$ cat src/rtl/vend_pkg.sv
// Shared types for the vending dispenser: FSM states, result-event encoding
// and the LOAD-state dispatch helper.
package vend_pkg;

  typedef enum logic [2:0] {
    IDLE  = 3'd0,
    LOAD  = 3'd1,
    DROP  = 3'd2,
    EJ5   = 3'd3,
    EJ10  = 3'd4,
    FAULT = 3'd5
  } state_t;

  localparam int EV_SUC = 2;
  localparam int EV_R5  = 1;
  localparam int EV_R10 = 0;

  typedef logic [2:0] evt_t;

  // Drink first, then small change, then large change.
  function automatic state_t first_dest(input evt_t e);
    state_t s;
    if (e[EV_SUC]) begin
      s = DROP;
    end else if (e[EV_R5]) begin
      s = EJ5;
    end else if (e[EV_R10]) begin
      s = EJ10;
    end else begin
      s = IDLE;
    end
    return s;
  endfunction

endpackage

$ cat src/rtl/vend_dispenser_if.sv
// Result/actuator bundle between the vending controller, the dispenser and
// the mechanical actuators.
interface vend_dispenser_if #(
  parameter int DEPTH = 4
) ();
  logic                     suc;
  logic                     rest_5;
  logic                     rest_10;
  logic                     drop_can;
  logic                     can_done;
  logic                     eject_5;
  logic                     eject_10;
  logic                     coin_ack;
  logic                     busy;
  logic [$clog2(DEPTH):0]   pending;
  logic                     overflow;
  logic                     fault;
  logic                     clr_fault;

  modport master (
    output suc, rest_5, rest_10, can_done, coin_ack, clr_fault,
    input  drop_can, eject_5, eject_10, busy, pending, overflow, fault
  );

  modport slave (
    input  suc, rest_5, rest_10, can_done, coin_ack, clr_fault,
    output drop_can, eject_5, eject_10, busy, pending, overflow, fault
  );
endinterface

$ cat src/rtl/vend_evt_fifo.sv
// DEPTH x 3 event FIFO. A push into a full FIFO is accepted only when a pop
// frees the head slot in the same cycle.
module vend_evt_fifo
  import vend_pkg::*;
#(
  parameter int DEPTH = 4
) (
  input  logic                   clk,
  input  logic                   reset,
  input  logic                   push,
  input  logic                   pop,
  input  evt_t                   wdata,
  output evt_t                   rdata,
  output logic                   full,
  output logic                   empty,
  output logic [$clog2(DEPTH):0] count,
  output logic [$clog2(DEPTH):0] count_nxt
);
  localparam int AW = $clog2(DEPTH);

  evt_t          mem_r [DEPTH];
  logic [AW-1:0] wr_ptr_r;
  logic [AW-1:0] rd_ptr_r;
  logic [AW:0]   count_r;
  logic [AW:0]   count_n;
  logic          push_ok_s;
  logic          pop_ok_s;

  assign full      = (count_r == (AW+1)'(DEPTH));
  assign empty     = (count_r == {(AW+1){1'b0}});
  assign pop_ok_s  = pop && !empty;
  assign push_ok_s = push && (!full || pop_ok_s);
  assign rdata     = mem_r[rd_ptr_r];
  assign count     = count_r;
  assign count_nxt = count_n;

  // Occupancy for the next cycle.
  always_comb begin
    count_n = count_r;
    case ({push_ok_s, pop_ok_s})
      2'b10:   count_n = count_r + (AW+1)'(1'b1);
      2'b01:   count_n = count_r - (AW+1)'(1'b1);
      default: count_n = count_r;
    endcase
  end

  // Pointer and occupancy registers; pointers wrap naturally at DEPTH.
  always_ff @(posedge clk or negedge reset) begin
    if (!reset) begin
      wr_ptr_r <= {AW{1'b0}};
      rd_ptr_r <= {AW{1'b0}};
      count_r  <= {(AW+1){1'b0}};
    end else begin
      count_r <= count_n;
      if (push_ok_s) begin
        wr_ptr_r <= wr_ptr_r + AW'(1'b1);
      end
      if (pop_ok_s) begin
        rd_ptr_r <= rd_ptr_r + AW'(1'b1);
      end
    end
  end

  // Entry storage; validity is tracked by the occupancy count alone.
  always_ff @(posedge clk) begin
    if (push_ok_s) begin
      mem_r[wr_ptr_r] <= wdata;
    end
  end

endmodule

$ cat src/rtl/vend_dispenser.sv
// Dispenser back end: queues controller result pulses and drives the can and
// coin actuators one at a time with acknowledge, timeout and sticky faults.
module vend_dispenser
  import vend_pkg::*;
#(
  parameter int DEPTH   = 4,
  parameter int TIMEOUT = 1000,
  parameter int CW      = 10
) (
  input logic             clk,
  input logic             reset,
  vend_dispenser_if.slave bus
);
  localparam int PW = $clog2(DEPTH) + 1;

  state_t        state_r;
  state_t        state_n;
  evt_t          cur_r;
  evt_t          cur_n;
  evt_t          evt_s;
  evt_t          head_s;
  logic [CW-1:0] timer_r;
  logic [CW-1:0] timer_n;
  logic          push_s;
  logic          pop_s;
  logic          full_s;
  logic          empty_s;
  logic          ovf_s;
  logic          fault_set_s;
  logic          tmo_s;
  logic [PW-1:0] count_s;
  logic [PW-1:0] count_nxt_s;
  logic          drop_can_r;
  logic          eject_5_r;
  logic          eject_10_r;
  logic          busy_r;
  logic          overflow_r;
  logic          fault_r;

  assign evt_s  = {bus.suc, bus.rest_5, bus.rest_10};
  assign push_s = |evt_s;
  assign pop_s  = (state_r == IDLE) && !empty_s;
  assign ovf_s  = push_s && full_s && !pop_s;
  // The edge that ends this cycle is the one where the timer reaches TIMEOUT.
  assign tmo_s  = (timer_r == CW'(TIMEOUT - 1));

  vend_evt_fifo #(.DEPTH(DEPTH)) u_fifo (
    .clk       (clk),
    .reset     (reset),
    .push      (push_s),
    .pop       (pop_s),
    .wdata     (evt_s),
    .rdata     (head_s),
    .full      (full_s),
    .empty     (empty_s),
    .count     (count_s),
    .count_nxt (count_nxt_s)
  );

  // Next-state, working-event and timer logic.
  always_comb begin
    state_n     = state_r;
    cur_n       = cur_r;
    timer_n     = timer_r;
    fault_set_s = 1'b0;
    case (state_r)
      IDLE: begin
        if (!empty_s) begin
          cur_n   = head_s;
          state_n = LOAD;
        end else begin
          state_n = IDLE;
        end
      end
      LOAD: begin
        timer_n = {CW{1'b0}};
        state_n = first_dest(cur_r);
      end
      DROP, EJ5, EJ10: begin
        timer_n = timer_r + CW'(1'b1);
        if ((state_r == DROP) ? bus.can_done : bus.coin_ack) begin
          case (state_r)
            DROP:    cur_n[EV_SUC] = 1'b0;
            EJ5:     cur_n[EV_R5]  = 1'b0;
            default: cur_n[EV_R10] = 1'b0;
          endcase
          state_n = LOAD;
        end else if (tmo_s) begin
          state_n     = FAULT;
          fault_set_s = 1'b1;
        end else begin
          state_n = state_r;
        end
      end
      FAULT: begin
        if (bus.clr_fault) begin
          cur_n   = 3'b000;
          state_n = IDLE;
        end else begin
          state_n = FAULT;
        end
      end
      default: begin
        cur_n   = 3'b000;
        state_n = IDLE;
      end
    endcase
  end

  // State, actuator and status registers; actuators decode the next state so
  // each rises together with its state and stays one-hot.
  always_ff @(posedge clk or negedge reset) begin
    if (!reset) begin
      state_r    <= IDLE;
      cur_r      <= 3'b000;
      timer_r    <= {CW{1'b0}};
      drop_can_r <= 1'b0;
      eject_5_r  <= 1'b0;
      eject_10_r <= 1'b0;
      busy_r     <= 1'b0;
      overflow_r <= 1'b0;
      fault_r    <= 1'b0;
    end else begin
      state_r    <= state_n;
      cur_r      <= cur_n;
      timer_r    <= timer_n;
      drop_can_r <= (state_n == DROP);
      eject_5_r  <= (state_n == EJ5);
      eject_10_r <= (state_n == EJ10);
      busy_r     <= (state_n != IDLE) || (count_nxt_s != {PW{1'b0}});
      if (ovf_s) begin
        overflow_r <= 1'b1;
      end else if (bus.clr_fault) begin
        overflow_r <= 1'b0;
      end else begin
        overflow_r <= overflow_r;
      end
      if (fault_set_s) begin
        fault_r <= 1'b1;
      end else if (bus.clr_fault) begin
        fault_r <= 1'b0;
      end else begin
        fault_r <= fault_r;
      end
    end
  end

  assign bus.drop_can = drop_can_r;
  assign bus.eject_5  = eject_5_r;
  assign bus.eject_10 = eject_10_r;
  assign bus.busy     = busy_r;
  assign bus.pending  = count_s;
  assign bus.overflow = overflow_r;
  assign bus.fault    = fault_r;

endmodule

$ cat src/flat_wrapper.sv
// flat-port wrapper written by rule: the top's interface ports become plain ports
module vend_dispenser_flat import vend_pkg::*;
#(
  parameter int DEPTH   = 4,
  parameter int TIMEOUT = 1000,
  parameter int CW      = 10
)
  (clk, reset, bus_suc, bus_rest_5, bus_rest_10, bus_can_done, bus_coin_ack, bus_clr_fault, bus_drop_can, bus_eject_5, bus_eject_10, bus_busy, bus_pending, bus_overflow, bus_fault);
  vend_dispenser_if #(.DEPTH(DEPTH)) bus_i ();
  input logic clk;
  input logic reset;
  input wire logic [$bits(bus_i.suc)-1:0] bus_suc;
  input wire logic [$bits(bus_i.rest_5)-1:0] bus_rest_5;
  input wire logic [$bits(bus_i.rest_10)-1:0] bus_rest_10;
  input wire logic [$bits(bus_i.can_done)-1:0] bus_can_done;
  input wire logic [$bits(bus_i.coin_ack)-1:0] bus_coin_ack;
  input wire logic [$bits(bus_i.clr_fault)-1:0] bus_clr_fault;
  output wire logic [$bits(bus_i.drop_can)-1:0] bus_drop_can;
  output wire logic [$bits(bus_i.eject_5)-1:0] bus_eject_5;
  output wire logic [$bits(bus_i.eject_10)-1:0] bus_eject_10;
  output wire logic [$bits(bus_i.busy)-1:0] bus_busy;
  output wire logic [$bits(bus_i.pending)-1:0] bus_pending;
  output wire logic [$bits(bus_i.overflow)-1:0] bus_overflow;
  output wire logic [$bits(bus_i.fault)-1:0] bus_fault;
  assign bus_i.suc = bus_suc;
  assign bus_i.rest_5 = bus_rest_5;
  assign bus_i.rest_10 = bus_rest_10;
  assign bus_i.can_done = bus_can_done;
  assign bus_i.coin_ack = bus_coin_ack;
  assign bus_i.clr_fault = bus_clr_fault;
  assign bus_drop_can = bus_i.drop_can;
  assign bus_eject_5 = bus_i.eject_5;
  assign bus_eject_10 = bus_i.eject_10;
  assign bus_busy = bus_i.busy;
  assign bus_pending = bus_i.pending;
  assign bus_overflow = bus_i.overflow;
  assign bus_fault = bus_i.fault;
  vend_dispenser #(.DEPTH(DEPTH), .TIMEOUT(TIMEOUT), .CW(CW)) u_core (.clk(clk), .reset(reset), .bus(bus_i));
endmodule
$ cat config.mk
export PLATFORM = asap7
export DESIGN_NAME = vend_dispenser_flat
export DESIGN_NICKNAME = d
export VERILOG_FILES = /design/src/rtl/vend_pkg.sv /design/src/rtl/vend_dispenser_if.sv /design/src/rtl/vend_evt_fifo.sv /design/src/rtl/vend_dispenser.sv /design/src/flat_wrapper.sv
export SDC_FILE = /design/constraint.sdc
export NUM_CORES = 1
export LEC_CHECK = 0
export ABC_AREA = 1
export ABC_CLOCK_PERIOD_IN_PS = 680
export BUFFER_PORTS_ARGS = -buffer_cell BUFx2_ASAP7_75t_R
export CORE_ASPECT_RATIO = 1.5
export CORE_MARGIN = 2
export CORE_UTILIZATION = 55
export CORNER = TC
export CTS_CLUSTER_SIZE = 25
export DETAILED_ROUTE_END_ITERATION = 8
export GPL_ROUTABILITY_DRIVEN = 0
export PLACE_DENSITY_LB_ADDON = 0.2
export SYNTH_ARGS = -nofsm -noshare
export SYNTH_HDL_FRONTEND = slang
export SYNTH_HIERARCHICAL = 1
export SYNTH_MINIMUM_KEEP_SIZE = 0
export SYNTH_SLANG_ARGS = --single-unit
$ cat constraint.sdc
# times in ps, capacitances in fF
create_clock -name clk -period 680 [get_ports clk]
set_input_delay 68 -clock clk [delete_from_list [all_inputs] [get_ports clk]]
set_output_delay 68 -clock clk [all_outputs]
set_load 1 [all_outputs]
== Word level (Yosys, flattened, before mapping) ==
Memories as Yosys holds them, arrays and structs flattened.
Cells that the tools add are included.

* ROM bits: 0
* Bits in latches: 0
* Output and inout port bits: 9
* Word-level logic and storage cells: 88
* Register bits: 29
* Input port bits: 8
* Memory bits (writable): 12
* Memories: 1

{| class="wikitable"
|+ Memories
! memory !! depth !! width !! rd ports !! clocked after Yosys merged registers in !! wr ports !! line !! source
|-
| u_core.u_fifo.mem_r || 4 || 3 || 1 || 0 || 1 || vend_evt_fifo.sv:21 || <nowiki>evt_t mem_r [DEPTH];</nowiki>
|}

* Reductions and logical operators: 23
* Eq/ne operators: 18
* Order comparisons: 0
* $add $sub $neg: 5
* Bitwise logic cells: 1
* Shift operators: 0
* Div/mod/pow operators: 0
* Mux-type cells: 26
* Multipliers: 0

{| class="wikitable"
|+ Operator list
! operator !! number
|-
| $mux W3 || 9
|-
| $pmux W3 S4 || 2
|-
| $pmux W10 S2 || 1
|-
| $reduce_and A5 Y1 || 3
|-
| $mux W1 || 13
|-
| $eq A3 B2 Y1 const B || 4
|-
| $eq A3 B3 Y1 const B || 4
|-
| $add A10 B1 Y10 const B || 1
|-
| $eq A10 B10 Y1 const B || 1
|-
| $logic_not A3 Y1 || 2
|-
| $ne A2 B1 Y1 const B || 3
|-
| $ne A2 B2 Y1 const B || 3
|-
| $pmux W3 S2 || 1
|-
| $reduce_bool A2 Y1 || 3
|-
| $reduce_bool A3 Y1 || 2
|-
| $reduce_or A3 Y1 || 2
|-
| $logic_and A1 B1 Y1 || 5
|-
| $add A2 B1 Y2 const B || 2
|-
| $add A3 B1 Y3 const B || 1
|-
| $eq A3 B1 Y1 const B || 1
|-
| $logic_not A1 Y1 || 3
|-
| $sub A3 B1 Y3 const B || 1
|-
| $eq A2 B1 Y1 const B || 1
|-
| $eq A2 B2 Y1 const B || 1
|-
| 3 further kinds || 4
|}

== Longest topological paths before layout ==
* Depth after elaboration: 10
* Mapped depth: 13
* Gate-level depth less buffers: 13

== Modules after synthesis ==
Netlist, hierarchy kept.

{| class="wikitable"
|+ Modules (own cells, without submodules)
! module !! seq. area each (um2) !! area each (um2) !! cells each !! instances
|-
| vend_dispenser || 8.340 || 22.118 || 164 || 1
|-
| vend_evt_fifo || 6.153 || 13.851 || 98 || 1
|}

== Worst setup path before layout ==
No wires, ideal clock.

* Path type: register -> register
* Start point: register u_core.state_r[1]
* End point: register u_core.busy_r (netlist: u_core/bus.busy)
* Arrival time: 330.2 ps
* Period minus slack after synthesis: 358.6 ps
* Cell stages (with the launch flop): 12
* Required time: 651.7 ps
* Buffers on the path: 0
* Slack: 321.4 ps
* Cells stage by stage: DFFASRHQNx1 -> NAND2x2 -> NOR2x2 -> AND2x4 -> INVx1 -> AOI21x1 -> NAND2x2 -> OAI21x1 -> XOR2x2 -> OR3x1 -> NOR2x1 -> NAND3x1

* Longest elaborated chain between the ends: 9
* Elaborated cells on any way between the ends: 21

{| class="wikitable"
|+ RTL lines
! element !! line !! source
|-
| start, declared || vend_dispenser.sv:16 || <nowiki>state_t state_r;</nowiki>
|-
| start signal, assigned || vend_dispenser.sv:124 || <nowiki>state_r <= state_n;</nowiki>
|-
| $logic_not A3 Y1 (*) || vend_dispenser.sv:42 || <nowiki>assign pop_s = (state_r == IDLE) && !empty_s;</nowiki>
|-
| $logic_and A1 B1 Y1 (*) || vend_dispenser.sv:42 ||
|-
| net u_core.pop_s || vend_dispenser.sv:25 || <nowiki>logic pop_s;</nowiki>
|-
| $logic_and A1 B1 Y1 (*) || vend_evt_fifo.sv:31 || <nowiki>assign pop_ok_s = pop && !empty;</nowiki>
|-
| $logic_or A1 B1 Y1 || vend_evt_fifo.sv:32 || <nowiki>assign push_ok_s = push && (!full || pop_ok_s);</nowiki>
|-
| $logic_and A1 B1 Y1 || vend_evt_fifo.sv:32 ||
|-
| $eq A2 B1 Y1 / $eq A2 B2 Y1 (equally long branches) || vend_evt_fifo.sv:40 || <nowiki>case ({push_ok_s, pop_ok_s})</nowiki>
|-
| $pmux W3 S2 (*) || vend_evt_fifo.sv:40 ||
|-
| net u_core.count_nxt_s[0] || vend_dispenser.sv:32 || <nowiki>logic [PW-1:0] count_nxt_s;</nowiki>
|-
| $reduce_bool A3 Y1 (*) || vend_dispenser.sv:130 || <nowiki>busy_r <= (state_n != IDLE) || (count_nxt_s != {PW{1'b0}});</nowiki>
|-
| $logic_or A1 B1 Y1 (*) || vend_dispenser.sv:130 ||
|-
| end signal, assigned || vend_dispenser.sv:130 ||
|-
| end, declared || vend_dispenser.sv:36 || <nowiki>logic busy_r;</nowiki>
|}

The timed path passes the listed nets; every way through them passes the cells marked *.
A chain may end at the register's enable or synchronous reset.

== Final worst setup path ==
* Start point: register u_core.state_r[0]
* End point: register u_core.busy_r (netlist: u_core/bus.busy)

The elaborated chain is that of the path after synthesis.

==> impl_summary.txt <==
----------------------------------------------------
[Floorplan]
  Vertical die dimension ... 13.9 um
  # IOs ... 17
  Initial core utilization ... a little under three fifths
  Width of the die ... about 11 um
  Cell row count ... 36
  Die area ... 147 um^2
  Core Region ... between 60 and 70 um^2

[Route]
  Routed WL ... ~550 um
  Residual DRC ... 0
  Uppermost layer routed ... M5
  Routed wire length on M3 ... about 330 um
  Average detailed-routed wire length per instance ... 1.46 um
  Detailed Routing Iterations Pass 1 ... 2
  Iteration-0 DRC Markers ... 39
  M2 wire length ... approximately 190 um
  Routed via count ... about 2,200
  M4 WL ... between 20 and 25 um
  Vias per cell ... between 5 and 6
  Count of nets left with antenna violations after detail routing ... 0

[Synthesis]
  Flop and latch count out of synthesis ... 41
  Distinct cell type count of the synthesized netlist ... 32
  Number of instances in the synthesized netlist ... around 260
  Post-synthesis instance area ... roughly 36 um^2
  Part of the Yosys area used for sequential elements ... approximately 40%
  Post-Synthesis Mean Instance Area ... about 0.14 um^2
  Yosys warning count ... 34

[Worst setup path]
  Worst reg2reg endpoint ... u_core/bus.busy
  Arrival time at the worst endpoint ... 429 ps
  Startpoint kind of the worst setup timing path ... flop
  Reg2Reg Launch Point ... u_core/state_r[0]
  Biggest fanout along the worst timing path ... 7
  Required time of the worst setup path ... slightly above 700 ps
  Worst reg2reg path depth ... 11
  Critical Setup Path Class ... flop to flop
  Minimum setup slack among reg-to-reg paths ... 290 ps
  Critical Path Sink Type ... flop

[Clocking]
  Post-CTS resize count ... 0
  Sink count of the clock tree ... slightly above 40
  Number of buffers inserted by hold repair at cts ... 0
  Post-CTS Setup Inserts ... 0
  CTS tree ... built
  Clock latency on the worst-skew pair ... ~54 ps
  Number of buffers created by CTS ... 5
  CTS H-tree depth ... 2
  Number of buffers on the longest clock path ... 2
  Clock transition at the register clock pins on the worst setup and hold paths after CTS ... 38 ps
  Master cell of the clock root buffer ... BUFx2

[Global route]
  Number of global-route vias before repair ... about 2,000
  Total global routing overflow ... 0
  Overall fraction of global-route tracks in use ... approximately 4.8%
  First-pass GRT wire length ... 935 um
  Maximum number of pins on one net before global-route repair ... 30

[Final layout]
  Layout area overhead ... 12.6%
  Antenna diodes ... 0
  Fraction of final layout cells sized beyond drive strength 1 ... 20.2%
  Net total in the final layout ... 315
  Final Instance Area ... about 41 um^2

[STA]
  Max transition margin ... 58.4%
  Achievable Freq ... around 2600 MHz
  Final number of max-transition violations ... 0
  Measured slew at the worst slew-check pin ... between 100 and 150 ps
  Number of endpoints failing setup at the final stage ... 0
  Final hold violations ... 0
  Final worst path period share ... a little under three fifths
  Setup skew after layout ... 5.77 ps
  Aggregate negative setup slack ... 0 ps
  Unrepaired setup endpoints after global routing ... false
  Final period demand of the worst path ... around 390 ps

[Worst hold path]
  Type of the tightest min-delay check ... input port to flop
  Worst Hold Launch ... bus_clr_fault
  Destination of the worst hold path ... u_core/bus.fault
  Worst hold path cell count ... 2

[Run status]
  Result of the run ... complete, no violations

[Power]
  Power per Cell Area ... roughly 9500 nW/um^2
  Static Leakage ... 0.0263 uW
  Largest vdd supply drop ... about 0.0019 V

[Run]
  Max-cap violation count ... 0

[Place]
  Post-detail-place hpwl ... 453 um
  Total placed instance area ... ~40 um^2
  Port-buffer cells ... 16

----------------------------------------------------
## placed cells by master (no fill, tap or decap), drive strengths merged
master,Yosys,final
INV,40,41
NOR2,35,35
NAND2,33,33
DFFASRHQN,29,29
TIEHI,2,29
AO21,24,24
BUF,5,22
OAI21,18,18
AOI21,16,16
DFFHQN,12,12
AND2,11,11
NAND3,9,9
XOR2,7,7
OR3,4,4
NOR3,3,3
OAI22,3,3
AND3,2,2
OA21,2,2
AO22,2,2
AO32,2,2
AOI22,1,1
XNOR2,1,1
OR4,1,1
## sequential cells by signal, summed over array words and instances, names as in the netlist, 2 cells and up
name                    flops
u_core/timer_r             10
u_core/u_fifo/rd_ptr_r      2
u_core/u_fifo/wr_ptr_r      2
u_core/u_fifo/count         3
u_core/state_r              3
u_core/cur_r                3
u_core/u_fifo/mem_r        12
## power by group
group / internal [uW] / total, uW / switching [uW]
registers: 107 / 137 / 29.8
logic: 89.1 / 212 / 123
clock network: 14.3 / 36.8 / 22.5
total: 211 / 385 / 175
## worst max-delay path: stages, from the launching register on
cell and delay (ps):
DFFASRHQNx1 103, NAND2x2 35, NOR2x2 22, AND2x4 27, INVx1 15, AOI21x1 36, NAND2x2 29, OAI21x1 20
XOR2x2 38, OR3x1 17, NOR2x1 14, NAND3x1 14
## worst max-delay path by stage
stage                            from               to  depth (start not counted)  slack, ps
floorplan           u_core/state_r[1]  u_core/bus.busy                         11        321
global placement    u_core/state_r[0]  u_core/bus.busy                         11        298
detailed placement  u_core/state_r[0]  u_core/bus.busy                         11        292
CTS                 u_core/state_r[0]  u_core/bus.busy                         11        293
global route        u_core/state_r[0]  u_core/bus.busy                         11        275
finish              u_core/state_r[0]  u_core/bus.busy                         11        290
## logic make-up after synthesis
group | synth area share [%]
flops | 40.3
other cells | 0.243
buf+inv | 6.89
xor+xnor | 3.57
compound gates | 20.5
simple gates | 28.5
## layer usage
metal / GRT usage (%) / vias to the layer above
M1: - / 896
M2: 8.61 / 1218
M3: 11.4 / 57
M4: 1.54 / 15
M5: 1.43 / 0
M6: 0 / 0
M7: 0 / -
## cell type report
cell class,count,area (um^2)
repair buffers,16,1.17
inverters,40,1.94
tie cells,29,1.27
multi-input cells,174,18.9
clock buffers,6,0.569
flip-flops and latches,41,14.5
fillers,380,23.0
clock inverters,1,0.0729
well taps,72,2.10
## metrics by stage
stage                     power [uW]  worst slack (ps)  instances  util [%]  hold WS (ps)
after floorplan                  329               321        289         -          46.8
after global placement           351               298        372      62.8          52.0
after detailed placement         353               292        372      62.8          53.0
after CTS                        388               293        379      63.8          23.9
after global routing             402               275        379      63.8          20.4
final                            385               290        379      63.8          25.9
## cells in the mapped netlist
cell	n	share of area [%]
AOI22x1	1	0.41
AND2x4	2	0.81
AO32x1	2	0.65
OAI22x1	3	1.2
INVx2	4	0.65
INVx1	34	4.1
OR3x1	4	0.97
NOR2x2	3	1.2
TIEHIx1	2	0.24
DFFASRHQNx1	29	31
DFFHQNx1	12	9.7
OR4x1	1	0.28
BUFx6f	2	0.81
NOR3x1	3	1.3
AND3x1	2	0.49
BUFx3	2	0.49
AND2x2	8	1.9
BUFx2	1	0.20
AND2x6	1	0.49
INVx8	1	0.41
NAND2x1	26	6.3
NAND2x2	7	2.8
OA21x2	2	0.57
AOI21x1	16	5.2
NOR2x1	32	7.8
INVx3	1	0.20
AO21x1	24	5.8
AO22x2	2	0.81
OAI21x1	18	5.8
XOR2x2	7	3.1
NAND3x1	9	4.0
XNOR2x2	1	0.45
Power figures use the tool's default switching activity.
